The PDK used here is IHP SG13G2 with a modified .lib file: the timing, capacitance and power values were changed, while the .lef, .gds and wire RC files are unchanged. All results below are for the modified .lib, and differ from what the original PDK gives.

<file path="src/rtl/bus_output_display_if.sv">
// Bus-side capture and display pins of the CPU output stage.
// master drives the load strobe and bus byte; slave is the display block.
interface bus_output_display_if;
    logic       load;
    logic [7:0] bus;
    logic       signed_mode;
    logic [7:0] value;
    logic       busy;
    logic [7:0] segments;
    logic [3:0] digit;

    modport master (
        output load, bus, signed_mode,
        input  value, busy, segments, digit
    );

    modport slave (
        input  load, bus, signed_mode,
        output value, busy, segments, digit
    );
endinterface

</file>
<file path="src/rtl/bus_output_display.sv">
// Captures the bus byte, converts it to decimal by double-dabble and drives a 4-digit mux display.
// Latency: 9 cycles load-to-display. No backpressure: load is always taken and restarts a conversion.
module bus_output_display #(
    parameter int REFRESH_DIV  = 6750,
    parameter bit COMMON_ANODE = 1'b1
) (
    input  logic                 clk,
    input  logic                 rst,
    bus_output_display_if.slave  io
);

    localparam int CW = (REFRESH_DIV > 1) ? $clog2(REFRESH_DIV) : 1;

    typedef enum logic [1:0] {
        IDLE  = 2'd0,
        SHIFT = 2'd1,
        LATCH = 2'd2
    } state_t;

    state_t            state;
    state_t            state_nxt;

    logic [7:0]        value_q;
    logic              sign_mode_q;
    logic [2:0]        iter_q;
    logic [11:0]       bcd_q;
    logic [3:0][7:0]   disp_q;
    logic [CW-1:0]     refresh_q;
    logic [1:0]        idx_q;

    logic              neg;
    logic [7:0]        mag;
    logic [11:0]       bcd_adj;
    logic [11:0]       bcd_nxt;
    logic [3:0][7:0]   disp_nxt;
    logic              busy;
    logic              shift_en;
    logic              latch_en;
    logic [7:0]        sel_seg;
    logic [3:0]        sel_onehot;

    function automatic logic [3:0] dd_adj(input logic [3:0] n);
        return (n >= 4'd5) ? (n + 4'd3) : n;
    endfunction

    function automatic logic [7:0] seg7(input logic [3:0] d);
        logic [7:0] s;
        case (d)
            4'd0:    s = 8'h3F;
            4'd1:    s = 8'h06;
            4'd2:    s = 8'h5B;
            4'd3:    s = 8'h4F;
            4'd4:    s = 8'h66;
            4'd5:    s = 8'h6D;
            4'd6:    s = 8'h7D;
            4'd7:    s = 8'h07;
            4'd8:    s = 8'h7F;
            4'd9:    s = 8'h6F;
            default: s = 8'h00;
        endcase
        return s;
    endfunction

    // value_q and sign_mode_q stay frozen for the whole conversion, so this is stable.
    always_comb begin
        neg = sign_mode_q & value_q[7];
        mag = neg ? (~value_q + 8'd1) : value_q;
    end

    always_comb begin
        bcd_adj = {dd_adj(bcd_q[11:8]), dd_adj(bcd_q[7:4]), dd_adj(bcd_q[3:0])};
        bcd_nxt = {bcd_adj[10:0], mag[3'd7 - iter_q]};
    end

    always_comb begin
        disp_nxt[0] = seg7(bcd_q[3:0]);
        disp_nxt[1] = ((bcd_q[11:8] == 4'd0) && (bcd_q[7:4] == 4'd0)) ? 8'h00 : seg7(bcd_q[7:4]);
        disp_nxt[2] = (bcd_q[11:8] == 4'd0) ? 8'h00 : seg7(bcd_q[11:8]);
        disp_nxt[3] = neg ? 8'h40 : 8'h00;
    end

    always_ff @(posedge clk) begin
        if (rst) begin
            state <= IDLE;
        end else begin
            state <= state_nxt;
        end
    end

    always_comb begin
        state_nxt = state;
        if (io.load) begin
            state_nxt = SHIFT;
        end else begin
            case (state)
                IDLE:    state_nxt = IDLE;
                SHIFT:   state_nxt = (iter_q == 3'd7) ? LATCH : SHIFT;
                LATCH:   state_nxt = IDLE;
                default: state_nxt = IDLE;
            endcase
        end
    end

    // A load in any state wins over the pending shift or latch, so an aborted result never lands.
    always_comb begin
        busy     = (state != IDLE);
        shift_en = (state == SHIFT) && !io.load;
        latch_en = (state == LATCH) && !io.load;
    end

    always_ff @(posedge clk) begin
        if (rst) begin
            value_q     <= 8'h00;
            sign_mode_q <= 1'b0;
            iter_q      <= 3'd0;
            bcd_q       <= 12'h000;
            disp_q      <= {8'h00, 8'h00, 8'h00, 8'h3F};
        end else begin
            if (io.load) begin
                value_q     <= io.bus;
                sign_mode_q <= io.signed_mode;
                iter_q      <= 3'd0;
                bcd_q       <= 12'h000;
            end else if (shift_en) begin
                bcd_q  <= bcd_nxt;
                iter_q <= iter_q + 3'd1;
            end
            if (latch_en) begin
                disp_q <= disp_nxt;
            end
        end
    end

    always_ff @(posedge clk) begin
        if (rst) begin
            refresh_q <= '0;
            idx_q     <= 2'd0;
        end else if (refresh_q == CW'(REFRESH_DIV - 1)) begin
            refresh_q <= '0;
            idx_q     <= idx_q + 2'd1;
        end else begin
            refresh_q <= refresh_q + 1'b1;
        end
    end

    always_comb begin
        sel_seg    = disp_q[idx_q];
        sel_onehot = 4'b0001 << idx_q;
    end

    assign io.value    = value_q;
    assign io.busy     = busy;
    assign io.segments = COMMON_ANODE ? ~sel_seg : sel_seg;
    assign io.digit    = COMMON_ANODE ? ~sel_onehot : sel_onehot;

endmodule

</file>
<file path="src/flat_wrapper.sv">
// flat-port wrapper written by rule: the top's interface ports become plain ports
module bus_output_display_flat 
#(
    parameter int REFRESH_DIV  = 6750,
    parameter bit COMMON_ANODE = 1'b1
)
  (clk, rst, io_load, io_bus, io_signed_mode, io_value, io_busy, io_segments, io_digit);
  bus_output_display_if io_i ();
  input  logic clk;
  input  logic rst;
  input wire logic [$bits(io_i.load)-1:0] io_load;
  input wire logic [$bits(io_i.bus)-1:0] io_bus;
  input wire logic [$bits(io_i.signed_mode)-1:0] io_signed_mode;
  output wire logic [$bits(io_i.value)-1:0] io_value;
  output wire logic [$bits(io_i.busy)-1:0] io_busy;
  output wire logic [$bits(io_i.segments)-1:0] io_segments;
  output wire logic [$bits(io_i.digit)-1:0] io_digit;
  assign io_i.load = io_load;
  assign io_i.bus = io_bus;
  assign io_i.signed_mode = io_signed_mode;
  assign io_value = io_i.value;
  assign io_busy = io_i.busy;
  assign io_segments = io_i.segments;
  assign io_digit = io_i.digit;
  bus_output_display #(.REFRESH_DIV(REFRESH_DIV), .COMMON_ANODE(COMMON_ANODE)) u_core (.clk(clk), .rst(rst), .io(io_i));
endmodule
</file>
<file path="config.mk">
export PLATFORM = ihp-sg13g2
export DESIGN_NAME = bus_output_display_flat
export DESIGN_NICKNAME = d
export VERILOG_FILES = /design/src/rtl/bus_output_display_if.sv /design/src/rtl/bus_output_display.sv /design/src/flat_wrapper.sv
export SDC_FILE = /design/constraint.sdc
export NUM_CORES = 1
export LEC_CHECK = 0
export BUFFER_PORTS_ARGS = -buffer_cell sg13g2_buf_2
export CAP_MARGIN = 5
export CORE_MARGIN = 20
export CORE_UTILIZATION = 45
export DETAILED_ROUTE_END_ITERATION = 8
export LIB_FILES = /design/modified/sg13g2_stdcell_typ_1p20V_25C.lib
export PLACE_DENSITY = 0.7
export RECOVER_POWER = 50
export SYNTH_ARGS = -nofsm -noshare
export SYNTH_HDL_FRONTEND = slang
export SYNTH_SLANG_ARGS = --single-unit
</file>
<file path="constraint.sdc">
create_clock -name clk -period 1 [get_ports clk]
set_input_delay 0.05 -clock clk [delete_from_list [all_inputs] [get_ports clk]]
set_output_delay 0.05 -clock clk [all_outputs]
set_load 0.1 [all_outputs]
</file>
<file path="ihp-sg13g2_excerpts/config.mk">
# Excerpt of ihp-sg13g2/config.mk
# The design's config.mk overrides what is set with ?=.
export DONT_USE_CELLS += \
sg13g2_lgcp_1 \
sg13g2_sighold \
sg13g2_slgcp_1 \
sg13g2_dfrbp_2
export IO_PLACER_V ?= Metal2
export IO_PLACER_H ?= Metal3
export CORE_MARGIN ?= 17.5
export PLACE_DENSITY ?= 0.65
export MIN_ROUTING_LAYER    ?= Metal2
export MAX_ROUTING_LAYER    ?= Metal5
</file>
<file path="ihp-sg13g2_excerpts/tech.lef">
# Excerpt of ihp-sg13g2/lef/sg13g2_tech.lef
LAYER Metal2
  TYPE ROUTING ;
  DIRECTION VERTICAL ;
  PITCH 0.48 ;
  WIDTH 0.20 ;
END Metal2
LAYER Metal3
  TYPE ROUTING ;
  DIRECTION HORIZONTAL ;
  PITCH 0.42 ;
  WIDTH 0.20 ;
END Metal3
LAYER Metal4
  TYPE ROUTING ;
  DIRECTION VERTICAL ;
  PITCH 0.48 ;
  WIDTH 0.20 ;
END Metal4
LAYER Metal5
  TYPE ROUTING ;
  DIRECTION HORIZONTAL ;
  PITCH 0.42 ;
  WIDTH 0.20 ;
END Metal5
# Excerpt of ihp-sg13g2/lef/sg13g2_stdcell.lef
SITE CoreSite
  CLASS CORE ;
  SIZE 0.48 BY 3.78 ;
END CoreSite
</file>
<file path="ihp-sg13g2_excerpts/setRC.tcl">
# Excerpt of ihp-sg13g2/setRC.tcl
# Resistance in kohm and capacitance in pF, per um of wire. Final timing uses extracted values instead.
set_layer_rc -layer Metal2 -resistance 2.53519E-03 -capacitance 1.69121E-04
set_layer_rc -layer Metal3 -resistance 1.54329E-03 -capacitance 1.82832E-04
set_layer_rc -layer Metal4 -resistance 6.31424E-04 -capacitance 1.66454E-04
set_layer_rc -layer Metal5 -resistance 6.84051E-04 -capacitance 8.57431E-05
set_wire_rc -signal -resistance 2.07259E-03 -capacitance 1.73072E-04
set_wire_rc -clock -resistance 2.48603E-03 -capacitance 1.44812E-04
</file>
<file path="ihp-sg13g2_excerpts/modified/cells.lib">
/* modified .lib: these are not the original PDK's values */
/* Excerpt of the modified library that the flow read. Cells: for some kinds of gate, the type with
   the most instances after synthesis (run 1). It also covers part of the worst setup path after
   synthesis (run 1). Some of that path's arcs have their delay table, with only the index points
   near the path's slews and loads. Of an arc's conditions, only those that set its delay on the
   path are kept. Further tables are examples, with their first few index points only. Other cells,
   attributes and tables are omitted. */
/* /design/modified/sg13g2_stdcell_typ_1p20V_25C.lib (modified) */
library (sg13g2_stdcell_typ_1p20V_25C) {
  delay_model : table_lookup;
  capacitive_load_unit (1,pf);
  leakage_power_unit : "1pW";
  time_unit : "1ns";
  voltage_unit : "1V";
  nom_voltage : 1.2;
  power_lut_template (POWER_7x7ds1) {
    variable_1 : input_transition_time;
    variable_2 : total_output_net_capacitance;
  }
  lu_table_template (TIMING_DELAY_7x7ds1) {
    variable_1 : input_net_transition;
    variable_2 : total_output_net_capacitance;
  }
  power_lut_template (passive_POWER_7x1ds1) {
    variable_1 : input_transition_time;
  }
  cell (sg13g2_a21oi_1) {
    area : 9.072;
    cell_leakage_power : 103.029;
    pin (Y) {
      direction : "output";
      function : "!((A1*A2)+B1)";
      max_capacitance : 0.3;
      timing () {
        related_pin : "A1";
        timing_sense : negative_unate;
        timing_type : combinational;
        cell_rise (TIMING_DELAY_7x7ds1) {
          index_1 ("0.0186, 0.0966, 0.174");
          index_2 ("0.001, 0.0234");
          values ( \
            "0.0445647, 0.169768", \
            "0.0690154, 0.200604", \
            "0.0823998, 0.226529" \
          );
        }
      }
      internal_power () {
        related_pin : "B1";
        rise_power (POWER_7x7ds1) {
          index_1 ("0.0186, 0.0966, 0.174");
          index_2 ("0.001, 0.0234, 0.039");
          values ( \
            "0.0030426, 0.00364966, 0.00359366", \
            "0.00296195, 0.00331201, 0.00337718", \
            "0.00317088, 0.00320815, 0.00328888" \
          );
        }
      }
    }
    pin (A1) {
      direction : "input";
      capacitance : 0.00229058;
    }
    pin (A2) {
      direction : "input";
      capacitance : 0.00231761;
    }
    pin (B1) {
      direction : "input";
      capacitance : 0.0021875;
    }
  }
  cell (sg13g2_and2_1) {
    area : 9.072;
    cell_leakage_power : 170.636;
    pin (X) {
      direction : "output";
      function : "(A*B)";
      max_capacitance : 0.3;
      timing () {
        related_pin : "A";
        timing_sense : positive_unate;
        timing_type : combinational;
        cell_rise (TIMING_DELAY_7x7ds1) {
          index_1 ("0.0186, 0.0966, 0.174");
          index_2 ("0.001, 0.0234, 0.039");
          values ( \
            "0.0603307, 0.122925, 0.162694", \
            "0.0896234, 0.153103, 0.192804", \
            "0.108846, 0.173077, 0.212984" \
          );
        }
      }
    }
    pin (A) {
      direction : "input";
      capacitance : 0.00223745;
    }
    pin (B) {
      direction : "input";
      capacitance : 0.00223179;
    }
  }
  cell (sg13g2_buf_1) {
    area : 7.2576;
    cell_leakage_power : 141.206;
    pin (X) {
      direction : "output";
      function : "A";
      max_capacitance : 0.3;
    }
    pin (A) {
      direction : "input";
      capacitance : 0.00230866;
    }
  }
  cell (sg13g2_buf_4) {
    area : 14.5152;
    pin (X) {
      direction : "output";
      function : "A";
      max_capacitance : 1.2;
      timing () {
        related_pin : "A";
        timing_sense : positive_unate;
        timing_type : combinational;
        cell_fall (TIMING_DELAY_7x7ds1) {
          index_1 ("0.0186, 0.0966, 0.174");
          index_2 ("0.001, 0.0936");
          values ( \
            "0.0324712, 0.0658559", \
            "0.0519195, 0.0858286", \
            "0.064753, 0.0997469" \
          );
        }
      }
    }
    pin (A) {
      direction : "input";
      capacitance : 0.00377619;
    }
  }
  cell (sg13g2_dfrbpq_1) {
    area : 48.9888;
    cell_leakage_power : 786.195;
    pin (Q) {
      direction : "output";
      function : "IQ";
      max_capacitance : 0.3;
      timing () {
        related_pin : "CLK";
        timing_sense : non_unate;
        timing_type : rising_edge;
        cell_fall (TIMING_DELAY_7x7ds1) {
          index_1 ("0.0186, 0.0966");
          index_2 ("0.108, 0.18");
          values ( \
            "0.372666, 0.522126", \
            "0.408095, 0.557989" \
          );
        }
      }
    }
    pin (CLK) {
      direction : "input";
      capacitance : 0.00193878;
      internal_power () {
        rise_power (passive_POWER_7x1ds1) {
          index_1 ("0.0186, 0.0966, 0.174");
          values ( \
            "0.013698, 0.013219, 0.0132518" \
          );
        }
      }
    }
    pin (D) {
      direction : "input";
      capacitance : 0.000993734;
    }
    pin (RESET_B) {
      direction : "input";
      capacitance : 0.00356066;
    }
    ff (IQ,IQN) {
      clear : "RESET_B'";
      clocked_on : "CLK";
      next_state : "D";
    }
  }
  cell (sg13g2_inv_1) {
    area : 5.4432;
    cell_leakage_power : 58.593;
    pin (Y) {
      direction : "output";
      function : "!(A)";
      max_capacitance : 0.3;
      timing () {
        related_pin : "A";
        timing_sense : negative_unate;
        timing_type : combinational;
        cell_rise (TIMING_DELAY_7x7ds1) {
          index_1 ("0.0186, 0.0966");
          index_2 ("0.001, 0.0234, 0.039");
          values ( \
            "0.0160405, 0.0662196, 0.0999469", \
            "0.0310701, 0.0993556, 0.134427" \
          );
        }
      }
    }
    pin (A) {
      direction : "input";
      capacitance : 0.00237998;
    }
  }
  cell (sg13g2_mux2_1) {
    area : 18.144;
    cell_leakage_power : 416.313;
    pin (X) {
      direction : "output";
      function : "(!S*A0)+(S*A1)";
      max_capacitance : 0.3;
      timing () {
        related_pin : "S";
        timing_sense : negative_unate;
        timing_type : combinational;
        when : "(A0 * !A1)";
        cell_fall (TIMING_DELAY_7x7ds1) {
          index_1 ("0.0186, 0.0966");
          index_2 ("0.001, 0.0234");
          values ( \
            "0.0928667, 0.137138", \
            "0.115235, 0.159458" \
          );
        }
      }
    }
    pin (A0) {
      direction : "input";
      capacitance : 0.00230786;
    }
    pin (A1) {
      direction : "input";
      capacitance : 0.00239423;
    }
    pin (S) {
      direction : "input";
      capacitance : 0.00419176;
    }
  }
  cell (sg13g2_nand2_1) {
    area : 7.2576;
    cell_leakage_power : 118.619;
    pin (Y) {
      direction : "output";
      function : "!(A*B)";
      max_capacitance : 0.3;
      timing () {
        related_pin : "A";
        timing_sense : negative_unate;
        timing_type : combinational;
        cell_rise (TIMING_DELAY_7x7ds1) {
          index_1 ("0.0186, 0.0966, 0.174");
          index_2 ("0.001, 0.0234");
          values ( \
            "0.0124949, 0.0477732", \
            "0.0240381, 0.0712321", \
            "0.0297986, 0.0898194" \
          );
        }
      }
    }
    pin (A) {
      direction : "input";
      capacitance : 0.0023376;
    }
    pin (B) {
      direction : "input";
      capacitance : 0.00241228;
    }
  }
  cell (sg13g2_nor2_1) {
    area : 7.2576;
    cell_leakage_power : 74.6312;
    pin (Y) {
      direction : "output";
      function : "!(A+B)";
      max_capacitance : 0.3;
      internal_power () {
        related_pin : "B";
        rise_power (POWER_7x7ds1) {
          index_1 ("0.0186, 0.0966");
          index_2 ("0.001, 0.0234");
          values ( \
            "0.00343525, 0.00407778", \
            "0.00330696, 0.00368824" \
          );
        }
      }
    }
    pin (A) {
      direction : "input";
      capacitance : 0.00291905;
    }
    pin (B) {
      direction : "input";
      capacitance : 0.0028023;
    }
  }
  cell (sg13g2_nor4_2) {
    area : 21.7728;
    pin (Y) {
      direction : "output";
      function : "!(A+B+C+D)";
      max_capacitance : 0.6;
      timing () {
        related_pin : "B";
        timing_sense : negative_unate;
        timing_type : combinational;
        cell_fall (TIMING_DELAY_7x7ds1) {
          index_1 ("0.0186, 0.0966");
          index_2 ("0.001, 0.0468");
          values ( \
            "0.0205034, 0.0599281", \
            "0.0433822, 0.0940932" \
          );
        }
      }
    }
    pin (A) {
      direction : "input";
      capacitance : 0.00552852;
    }
    pin (B) {
      direction : "input";
      capacitance : 0.00548847;
    }
    pin (C) {
      direction : "input";
      capacitance : 0.00544518;
    }
    pin (D) {
      direction : "input";
      capacitance : 0.00531261;
    }
  }
  cell (sg13g2_o21ai_1) {
    area : 9.072;
    cell_leakage_power : 183.628;
    pin (Y) {
      direction : "output";
      function : "!((A1+A2)*B1)";
      max_capacitance : 0.3;
      timing () {
        related_pin : "A1";
        timing_sense : negative_unate;
        timing_type : combinational;
        cell_rise (TIMING_DELAY_7x7ds1) {
          index_1 ("0.0186, 0.0966");
          index_2 ("0.001, 0.0234");
          values ( \
            "0.051468, 0.172193", \
            "0.0734182, 0.197145" \
          );
        }
      }
    }
    pin (A1) {
      direction : "input";
      capacitance : 0.00242752;
    }
    pin (A2) {
      direction : "input";
      capacitance : 0.00240523;
    }
    pin (B1) {
      direction : "input";
      capacitance : 0.00231093;
    }
  }
  cell (sg13g2_or2_1) {
    area : 9.072;
    cell_leakage_power : 101.108;
    pin (X) {
      direction : "output";
      function : "(A+B)";
      max_capacitance : 0.3;
    }
    pin (A) {
      direction : "input";
      capacitance : 0.00199969;
    }
    pin (B) {
      direction : "input";
      capacitance : 0.00186067;
    }
  }
  cell (sg13g2_or4_1) {
    area : 14.5152;
    pin (X) {
      direction : "output";
      function : "(A+B+C+D)";
      max_capacitance : 0.3;
      timing () {
        related_pin : "A";
        timing_sense : positive_unate;
        timing_type : combinational;
        cell_fall (TIMING_DELAY_7x7ds1) {
          index_1 ("0.0966, 0.174, 0.3294");
          index_2 ("0.001, 0.0234, 0.039");
          values ( \
            "0.180634, 0.254538, 0.290052", \
            "0.196689, 0.271125, 0.306341", \
            "0.22064, 0.296906, 0.332735" \
          );
        }
      }
    }
    pin (A) {
      direction : "input";
      capacitance : 0.00209616;
    }
    pin (B) {
      direction : "input";
      capacitance : 0.00202269;
    }
    pin (C) {
      direction : "input";
      capacitance : 0.00199616;
    }
    pin (D) {
      direction : "input";
      capacitance : 0.00192965;
    }
  }
  cell (sg13g2_tiehi) {
    area : 7.2576;
    cell_leakage_power : 54.0015;
    pin (L_HI) {
      direction : "output";
      function : "1";
    }
  }
  cell (sg13g2_xnor2_1) {
    area : 14.5152;
    cell_leakage_power : 173.343;
    pin (Y) {
      direction : "output";
      function : "!(A^B)";
      max_capacitance : 0.3;
      timing () {
        related_pin : "A";
        timing_sense : non_unate;
        timing_type : combinational;
        cell_rise (TIMING_DELAY_7x7ds1) {
          index_1 ("0.0186, 0.0966, 0.174");
          index_2 ("0.001, 0.0234, 0.039");
          values ( \
            "0.0364454, 0.124898, 0.185152", \
            "0.0548983, 0.146451, 0.206949", \
            "0.0663616, 0.165066, 0.226087" \
          );
        }
      }
    }
    pin (A) {
      direction : "input";
      capacitance : 0.00517205;
    }
    pin (B) {
      direction : "input";
      capacitance : 0.00468125;
    }
  }
}
</file>
(results with the modified .lib)
Use of the excerpt's cells after synthesis (run 1)
{"lib_cell": "dfrbpq_1", "count": 77, "area_um2": 3772.1}
{"lib_cell": "nor2_1", "count": 61, "area_um2": 442.7}
{"lib_cell": "nand2_1", "count": 41, "area_um2": 297.6}
{"lib_cell": "a21oi_1", "count": 36, "area_um2": 326.6}
{"lib_cell": "o21ai_1", "count": 31, "area_um2": 281.2}
{"lib_cell": "buf_1", "count": 17, "area_um2": 123.4}
{"lib_cell": "inv_1", "count": 17, "area_um2": 92.5}
{"lib_cell": "xnor2_1", "count": 10, "area_um2": 145.2}
{"lib_cell": "or2_1", "count": 8, "area_um2": 72.6}
{"lib_cell": "mux2_1", "count": 7, "area_um2": 127.0}
{"lib_cell": "and2_1", "count": 7, "area_um2": 63.5}
{"lib_cell": "buf_4", "count": 5, "area_um2": 72.6}
{"lib_cell": "or4_1", "count": 3, "area_um2": 43.5}
{"lib_cell": "nor4_2", "count": 1, "area_um2": 21.8}
{"lib_cell": "tiehi", "count": 1, "area_um2": 7.3}
{"lib_cell": "other types (24)", "count": 141, "area_um2": 1601.1}
{"lib_cell": "all cells", "count": 463, "area_um2": 7490.6}

Slew, load and delay along the worst setup path after synthesis (run 1)
Ideal clock, no wire load.
{"block": "synth_launch", "kind": "reg2reg", "launch_clk_at_ns": 0.0000}
{"lib_cell": "dfrbpq_1", "arc": "CLK to Q", "edges": "rise to fall", "input_transition_ns": 0.0000, "load_cap_pF": 0.1110, "arc_delay_ns": 0.3704}
{"lib_cell": "or4_1", "arc": "A to X", "edges": "fall to fall", "input_transition_ns": 0.3198, "load_cap_pF": 0.0036, "arc_delay_ns": 0.2280}
{"lib_cell": "buf_4", "arc": "A to X", "edges": "fall to fall", "input_transition_ns": 0.0418, "load_cap_pF": 0.0146, "arc_delay_ns": 0.0432}
{"lib_cell": "o21ai_1", "arc": "A1 to Y", "edges": "fall to rise", "input_transition_ns": 0.0141, "load_cap_pF": 0.0042, "arc_delay_ns": 0.0676}
{"lib_cell": "mux2_1", "arc": "S to X", "edges": "rise to fall", "input_transition_ns": 0.0626, "load_cap_pF": 0.0027, "arc_delay_ns": 0.1089}
{"lib_cell": "nor3_1", "arc": "C to Y", "edges": "fall to rise", "input_transition_ns": 0.0316, "load_cap_pF": 0.0055, "arc_delay_ns": 0.0716}
{"lib_cell": "nor4_2", "arc": "B to Y", "edges": "rise to fall", "input_transition_ns": 0.0784, "load_cap_pF": 0.0018, "arc_delay_ns": 0.0389}
{"lib_cell": "or4_1", "arc": "D to X", "edges": "fall to fall", "input_transition_ns": 0.0261, "load_cap_pF": 0.0010, "arc_delay_ns": 0.1217}
{"block": "synth_path_end", "arrival_ns": 1.0503, "t_required_ns": 0.8858, "setup_slack_ns": -0.1645}

(results with the modified .lib)
==> key figures, run 1 <==
Synth
  – Avg Inst Size Synth: 16.2 um^2
  – Top FF cell, synth: dfrbpq_1
  – Most common library cells after synthesis: dfrbpq_1 (77), nor2_1 (61), nand2_1 (41)
  – Largest cells by area after synthesis: dfrbpq_1 (50%), nor2_1 (5.9%), a21oi_1 (4.4%)
  – Synth Warn #: 2
  – Mapped Cells: 463
  – Synth cell types: 39
  – Synth area leader: dfrbpq_1
  – Most numerous cell in the Yosys netlist: dfrbpq_1
  – Register bit count reported by yosys: 77
  – Post-synthesis sequential area ratio: 50.4%
  – Mapped cell area: 7490 um^2
  – Yosys top cell area share: 50.4%

Setup path
  – Worst setup EP type: flop
  – CP delay by family, top: simple AND/OR/NAND/NOR gates
  – WP buf/inv: 0
  – Slowest cell delay on critical path: 0.23 ns
  – Most common cell on crit path: or4_1
  – Critical-path top delay cell: or4_1
  – Worst Path Arrival: 1.01 ns
  – Critical-path cell list: or4_1 > o21ai_1 > mux2_1 > nor3_2 > nor4_2 > or4_1
  – Setup CP Type: reg -> reg
  – Reg-to-Reg Start: u_core.io.value[2]
  – CP max FO: 6
  – Worst Setup SP: u_core.io.value[2]
  – Startpoint types: flop
  – Critical path data required time: 1.05 ns

Clock tree
  – CTS tree: done
  – CTS sink cnt: 77
  – Clk buf depth: 2
  – Clock slew at reported path FFs: 0.01 ns
  – Root buffer cell: buf_4
  – Later-pin clock latency in the skew report: 0.16 ns
  – CTS buffer count: 17
  – H-tree Lvls: 4

Floorplan
  – Boundary pin count: 33
  – Initial Util: 46.7%
  – CORE AREA: 16000 um^2
  – Die height: 169 um
  – Rows: 33
  – Taps Inserted: 0
  – Die X: 169 um
  – Die ar.: 28600 um^2

Routing
  – DRC: 0
  – WL/cell: 20.9 um
  – First DRT Iteration DRCs: 154
  – Number of nets with antenna violations after routing: 0
  – Vias: 3396
  – Total wire length: 12700 um
  – Routed vias/inst: 5.59
  – First drt pass iteration count: 4

STA
  – WHS: 0.0112 ns
  – Slack of the critical path: 0.0398 ns
  – RSZ-0062 raised after global routing: false
  – Final Hold Vio Count: 0
  – Clk_skew: 0.00329 ns
  – Rel. slew slack: 91.0%
  – Final setup viols: 0
  – Worst-Margin Slew: 0.225 ns
  – Max-fanout violation count: 1
  – Max Fclk: 1.04 GHz
  – Setup TNS: 0 ns
  – Fin crit share: 96.0%
  – Final Max Tran Viols: 0
  – Period minus WS final: 0.960 ns

Finish
  – Share of post-route cells with drive strength above 1: 8.72%
  – Final Non-Filler Cells: 608
  – Synthesis-to-layout area growth: 17.4%
  – Fillers: 908
  – NumNets Final: 607
  – Antenna diode count: 0

Global routing
  – GRT Residual Overflow: 0
  – Overall Global Routing Usage: 6.26%
  – Vias in the first global route: 3347
  – Initial antenna violation count: 0
  – First-pass GRT wire length: 20600 um
  – Largest net degree at the start of global routing: 17

Placement
  – Post-detail-place hpwl: 9740 um
  – Placed cells: 570
  – Place WS: 0.0383 ns
  – GP Congestion: 0.478
  – Count of port buffers added during placement: 31

Job
  – Max-cap violations: 0

Min path
  – Worst hold path type: in -> reg
  – Worst hold start: io_signed_mode

Outcome
  – Status: complete, but fails checks
  – Failing checks: fanout limit

Pwr
  – LEAKAGE: 495 nW
  – Worst IR Drop VDD: 10.7 mV
  – Pwr dens: 875 nW/um^2
==> cell families (layout without fill, tap and decap cells) <==
family	after synthesis	in the layout	share of synthesized area, %
AO/OA/AOI/OAI	112	112	15.3
XOR/XNOR	20	20	3.88
buffers and inverters	54	122	6.25
flip-flops	77	77	50.4
multiplexers	8	8	2.20
other	1	78	0.0969
AND/OR/NAND/NOR	191	191	21.9
==> worst register-to-register path, delay by kind of cell (launching register included) <==
kind	cells	stage delay, ns
AND/OR/NAND/NOR	4	0.45
flip-flops	1	0.19
multiplexers	1	0.12
AO/OA/AOI/OAI	1	0.09
==> metrics by stage <==
step	util (%)	power (W)	instance area, um^2
after floorplan	-	0.00556	8070
after global placement	51.4	0.00562	8250
after detailed placement	51.4	0.00563	8250
after CTS	54.8	0.00775	8800
after global routing	54.8	0.00791	8800
final	54.8	0.00770	8800
==> path summary, 6_finish.rpt <==
| kind | end | slack [ns] | cells past startpoint |
|---|---|---|---|
| max | u_core.bcd_q[0] | 0.04 | 6 |
| min | u_core.sign_mode_q | 0.01 | 3 |
| min reg2reg | u_core.disp_q[2] | 0.26 | 2 |
| max reg2reg | u_core.bcd_q[0] | 0.04 | 6 |
==> power by group <==
part / total [W] / internal (W) / switching (W)
Sequential: 0.00523 / 0.00519 / 0.0000356
Clock: 0.00208 / 0.00133 / 0.000741
Combinational: 0.000396 / 0.000157 / 0.000238
==> per-layer routing <==
metal / GRT usage, % / wire length, um / vias to the layer above
Metal1: - / - / 1848
Metal2: 17.4 / 7530 / 1485
Metal3: 8.76 / 5010 / 63
Metal4: 0 / 190 / 0
Metal5: 0 / 0 / -
==> cell type report <==
type,count,area (um^2),area share [%]
Inverter,21,122,1.38
Clock buffer,32,501,5.69
Tie cell,78,566,6.43
Sequential cell,77,3780,42.9
Timing Repair Buffer,69,572,6.50
Multi-Input combinational cell,331,3260,37.1
==> cell usage in the layout, fill, tap and decap left out, types with 8 or more instances in the layout <==
cell type	instances
buf_2	19
tiehi	78
or2_1	8
nor2_1	61
dfrbpq_1	74
nand2b_1	17
o21ai_1	31
a21o_1	8
xor2_1	10
inv_1	19
a22oi_1	27
nand3_1	15
buf_1	61
nand2_1	41
buf_8	16
a21oi_1	35
xnor2_1	10
==> repair_timing <==
| action | CTS | global route |
|---|---|---|
| setup endpoints to repair | 0 | 3 |
| hold buffers | 3 | 1 |
| setup buffers | 0 | 2 |
| hold endpoints to repair | 3 | 1 |
| resized for setup | 0 | 3 |
(Power assumes the default switching activity.)
==> inputs of run 2 (changes only) <==
--- a/config.mk
+++ b/config.mk
@@ -13,6 +13,7 @@
 export LIB_FILES = /design/modified/sg13g2_stdcell_typ_1p20V_25C.lib
 export PLACE_DENSITY = 0.7
 export RECOVER_POWER = 50
+export REMOVE_ABC_BUFFERS = 1
 export SYNTH_ARGS = -nofsm -noshare
 export SYNTH_HDL_FRONTEND = slang
 export SYNTH_SLANG_ARGS = --single-unit
(results with the modified .lib)
==> run 2 against run 1 <==
Largest cell class unchanged. Total power decreased by 2.2%. The run still ends with fanout limit unresolved. Sequential share of layout area increased by 0.56 points. Combinational power about the same. Register-to-register slack improved by 0.02 ns.
==> key figures, run 2 (synthesis gave the netlist of run 1 again) <==
Outcome
  – Status: complete, but fails checks
  – Failing checks: fanout limit

Finish
  – Share of post-route cells with drive strength above 1: 8.21%
  – Fillers: 905
  – NumNets Final: 608
  – Layout Utilization: 54.0%
  – Most common cell after layout, fill and taps aside: tiehi
  – Antenna diode count: 0
  – Commonest non-fill, non-tap cells in the layout: tiehi (78), dfrbpq_1 (77), nor2_1 (61)
  – Final Instance Area: 8670 um^2
  – Synthesis-to-layout area growth: 15.8%

Floorplan
  – Die ar.: 28600 um^2
  – Die height: 169 um
  – Rows: 33
  – Initial Util: 46.7%
  – Taps Inserted: 0
  – CORE AREA: 16000 um^2
  – Boundary pin count: 33
  – Die X: 169 um

STA
  – Fin crit share: 94.0%
  – Rel. slew slack: 91.1%
  – Clk_skew: 0.00452 ns
  – Final Max Tran Viols: 0
  – Period minus WS final: 0.940 ns
  – Max-fanout violation count: 1
  – Final setup viols: 0
  – WHS: 0.00660 ns
  – Worst-Margin Slew: 0.224 ns
  – Setup TNS: 0 ns
  – Final Hold Vio Count: 0
  – Max Fclk: 1.06 GHz
  – RSZ-0062 raised after global routing: false

Setup path
  – Reg2Reg Setup Slack: 0.06 ns
  – Slowest cell delay on critical path: 0.19 ns
  – WP buf/inv: 1
  – Startpoint types: flop
  – Worst setup EP type: flop
  – FF-to-FF End: u_core.bcd_q[0]
  – Reg-to-Reg Start: u_core.io.value[0]
  – Reg2Reg Depth: 7
  – Most common cell on crit path: or4_1
  – Critical-path cell list: or4_1 > buf_1 > a21o_1 > a22oi_1 > nor3_1 > nor4_2 > or4_1
  – CP max FO: 6
  – Critical-path top delay cell: or4_1
  – Worst Path Arrival: 0.99 ns
  – Critical path data required time: 1.05 ns
  – Crit path depth: 7
  – Setup CP Type: reg -> reg
  – CP delay by family, top: simple AND/OR/NAND/NOR gates

Routing
  – Vias: 3430
  – WL Metal4: 270 um
  – First drt pass iteration count: 4
  – WL Metal3: 5500 um
  – First DRT Iteration DRCs: 169
  – Number of nets with antenna violations after routing: 0
  – DRC: 0
  – Routed vias/inst: 5.75
  – WL/cell: 20.7 um
  – Metal2 WL: 6580 um
  – Total wire length: 12300 um

Placement
  – Post-DP Area: 8270 um^2
  – GP Congestion: 0.504
  – Count of port buffers added during placement: 31
  – Post-detail-place hpwl: 9300 um

Min path
  – Hold EP: u_core.state[0]
  – WHS Path Cells: 2
  – Worst hold start: rst
  – Worst hold path type: in -> reg

Global routing
  – Initial antenna violation count: 0
  – Largest net degree at the start of global routing: 17
  – First-pass GRT wire length: 20300 um
  – Overall Global Routing Usage: 6.10%
  – Vias in the first global route: 3472
  – GRT Residual Overflow: 0

Pwr
  – Net Sw Frac: 13.0%
  – Register share of total power: 69.3%
  – Switching power of the nets: 0.000982 W
  – Part of the power in combinational logic: 5.2%
  – Worst IR Drop VDD: 10.4 mV
  – LEAKAGE: 498 nW
  – Pwr dens: 868 nW/um^2
  – Clock network power share: 25.5%
  – P_int: 0.00654 W

Clock tree
  – CTS buffer count: 17
  – Clock slew at reported path FFs: 0.01 ns
  – Clk buf depth: 2
  – H-tree Lvls: 4
  – CTS sink cnt: 77
  – Root buffer cell: buf_4
  – Later-pin clock latency in the skew report: 0.16 ns
  – CTS tree: done

Job
  – Max-cap violations: 0
-- run 2: routing by layer --
layer | vias to the layer above | part of all wire, % | track usage [%]
Metal1 | 1852 | - | -
Metal2 | 1513 | 53 | 15.4
Metal3 | 65 | 45 | 9.66
Metal4 | 0 | 2.2 | 0
Metal5 | - | 0 | 0
-- run 2: per-stage QoR --
step           total power, W  setup slack (ns)  cells
2_1_floorplan         0.00551            -0.176    507
3_3_place_gp          0.00562            0.0955    576
3_5_place_dp          0.00563            0.0712    576
4_1_cts               0.00759            0.0610    597
5_1_grt               0.00774           0.00526    597
6_report              0.00753            0.0603    597
-- run 2: power by group through the flow --
stage / logic, W / clock network [W] / registers [W]
4_1_cts: 0.000395 / 0.00198 / 0.00522
3_3_place_gp: 0.000382 / 0 / 0.00524
3_5_place_dp: 0.000390 / 0 / 0.00524
6_report: 0.000394 / 0.00192 / 0.00522
2_1_floorplan: 0.000212 / 0 / 0.00529
5_1_grt: 0.000436 / 0.00208 / 0.00522
-- run 2: timing repair --
item | in CTS | in global routing
resized for setup | 0 | 0
setup endpoints to repair | 0 | 0
hold buffers | 1 | 0
setup buffers | 0 | 0
endpoints found under the hold margin | 1 | 0
-- run 2: worst register-to-register path: stages (launching register included) --
cell and delay, ns:
dfrbpq_1 0.18, or4_1 0.19, buf_1 0.05, a21o_1 0.12, a22oi_1 0.08, nor3_1 0.04, nor4_2 0.09, or4_1 0.07
-- run 2: area by class of cell --
| type | count | area, um^2 | share of cell area, % |
|---|---|---|---|
| tie | 78 | 566 | 6.53 |
| clock buffer | 20 | 414 | 4.77 |
| timing repair buffer | 70 | 553 | 6.38 |
| inverter | 21 | 123 | 1.42 |
| multi-input combinational | 331 | 3240 | 37.4 |
| sequential | 77 | 3770 | 43.5 |
-- run 2: how the worst max path moves through the flow --
stage                             from         endpoint  slack (ns)
finish              u_core.io.value[0]  u_core.bcd_q[0]        0.06
global route        u_core.io.value[0]  u_core.bcd_q[0]       0.005
CTS                 u_core.io.value[0]  u_core.bcd_q[0]        0.06
detailed placement  u_core.io.value[0]  u_core.bcd_q[0]        0.07
global placement    u_core.io.value[0]  u_core.bcd_q[0]         0.1
floorplan           u_core.io.value[0]  u_core.bcd_q[0]       -0.18
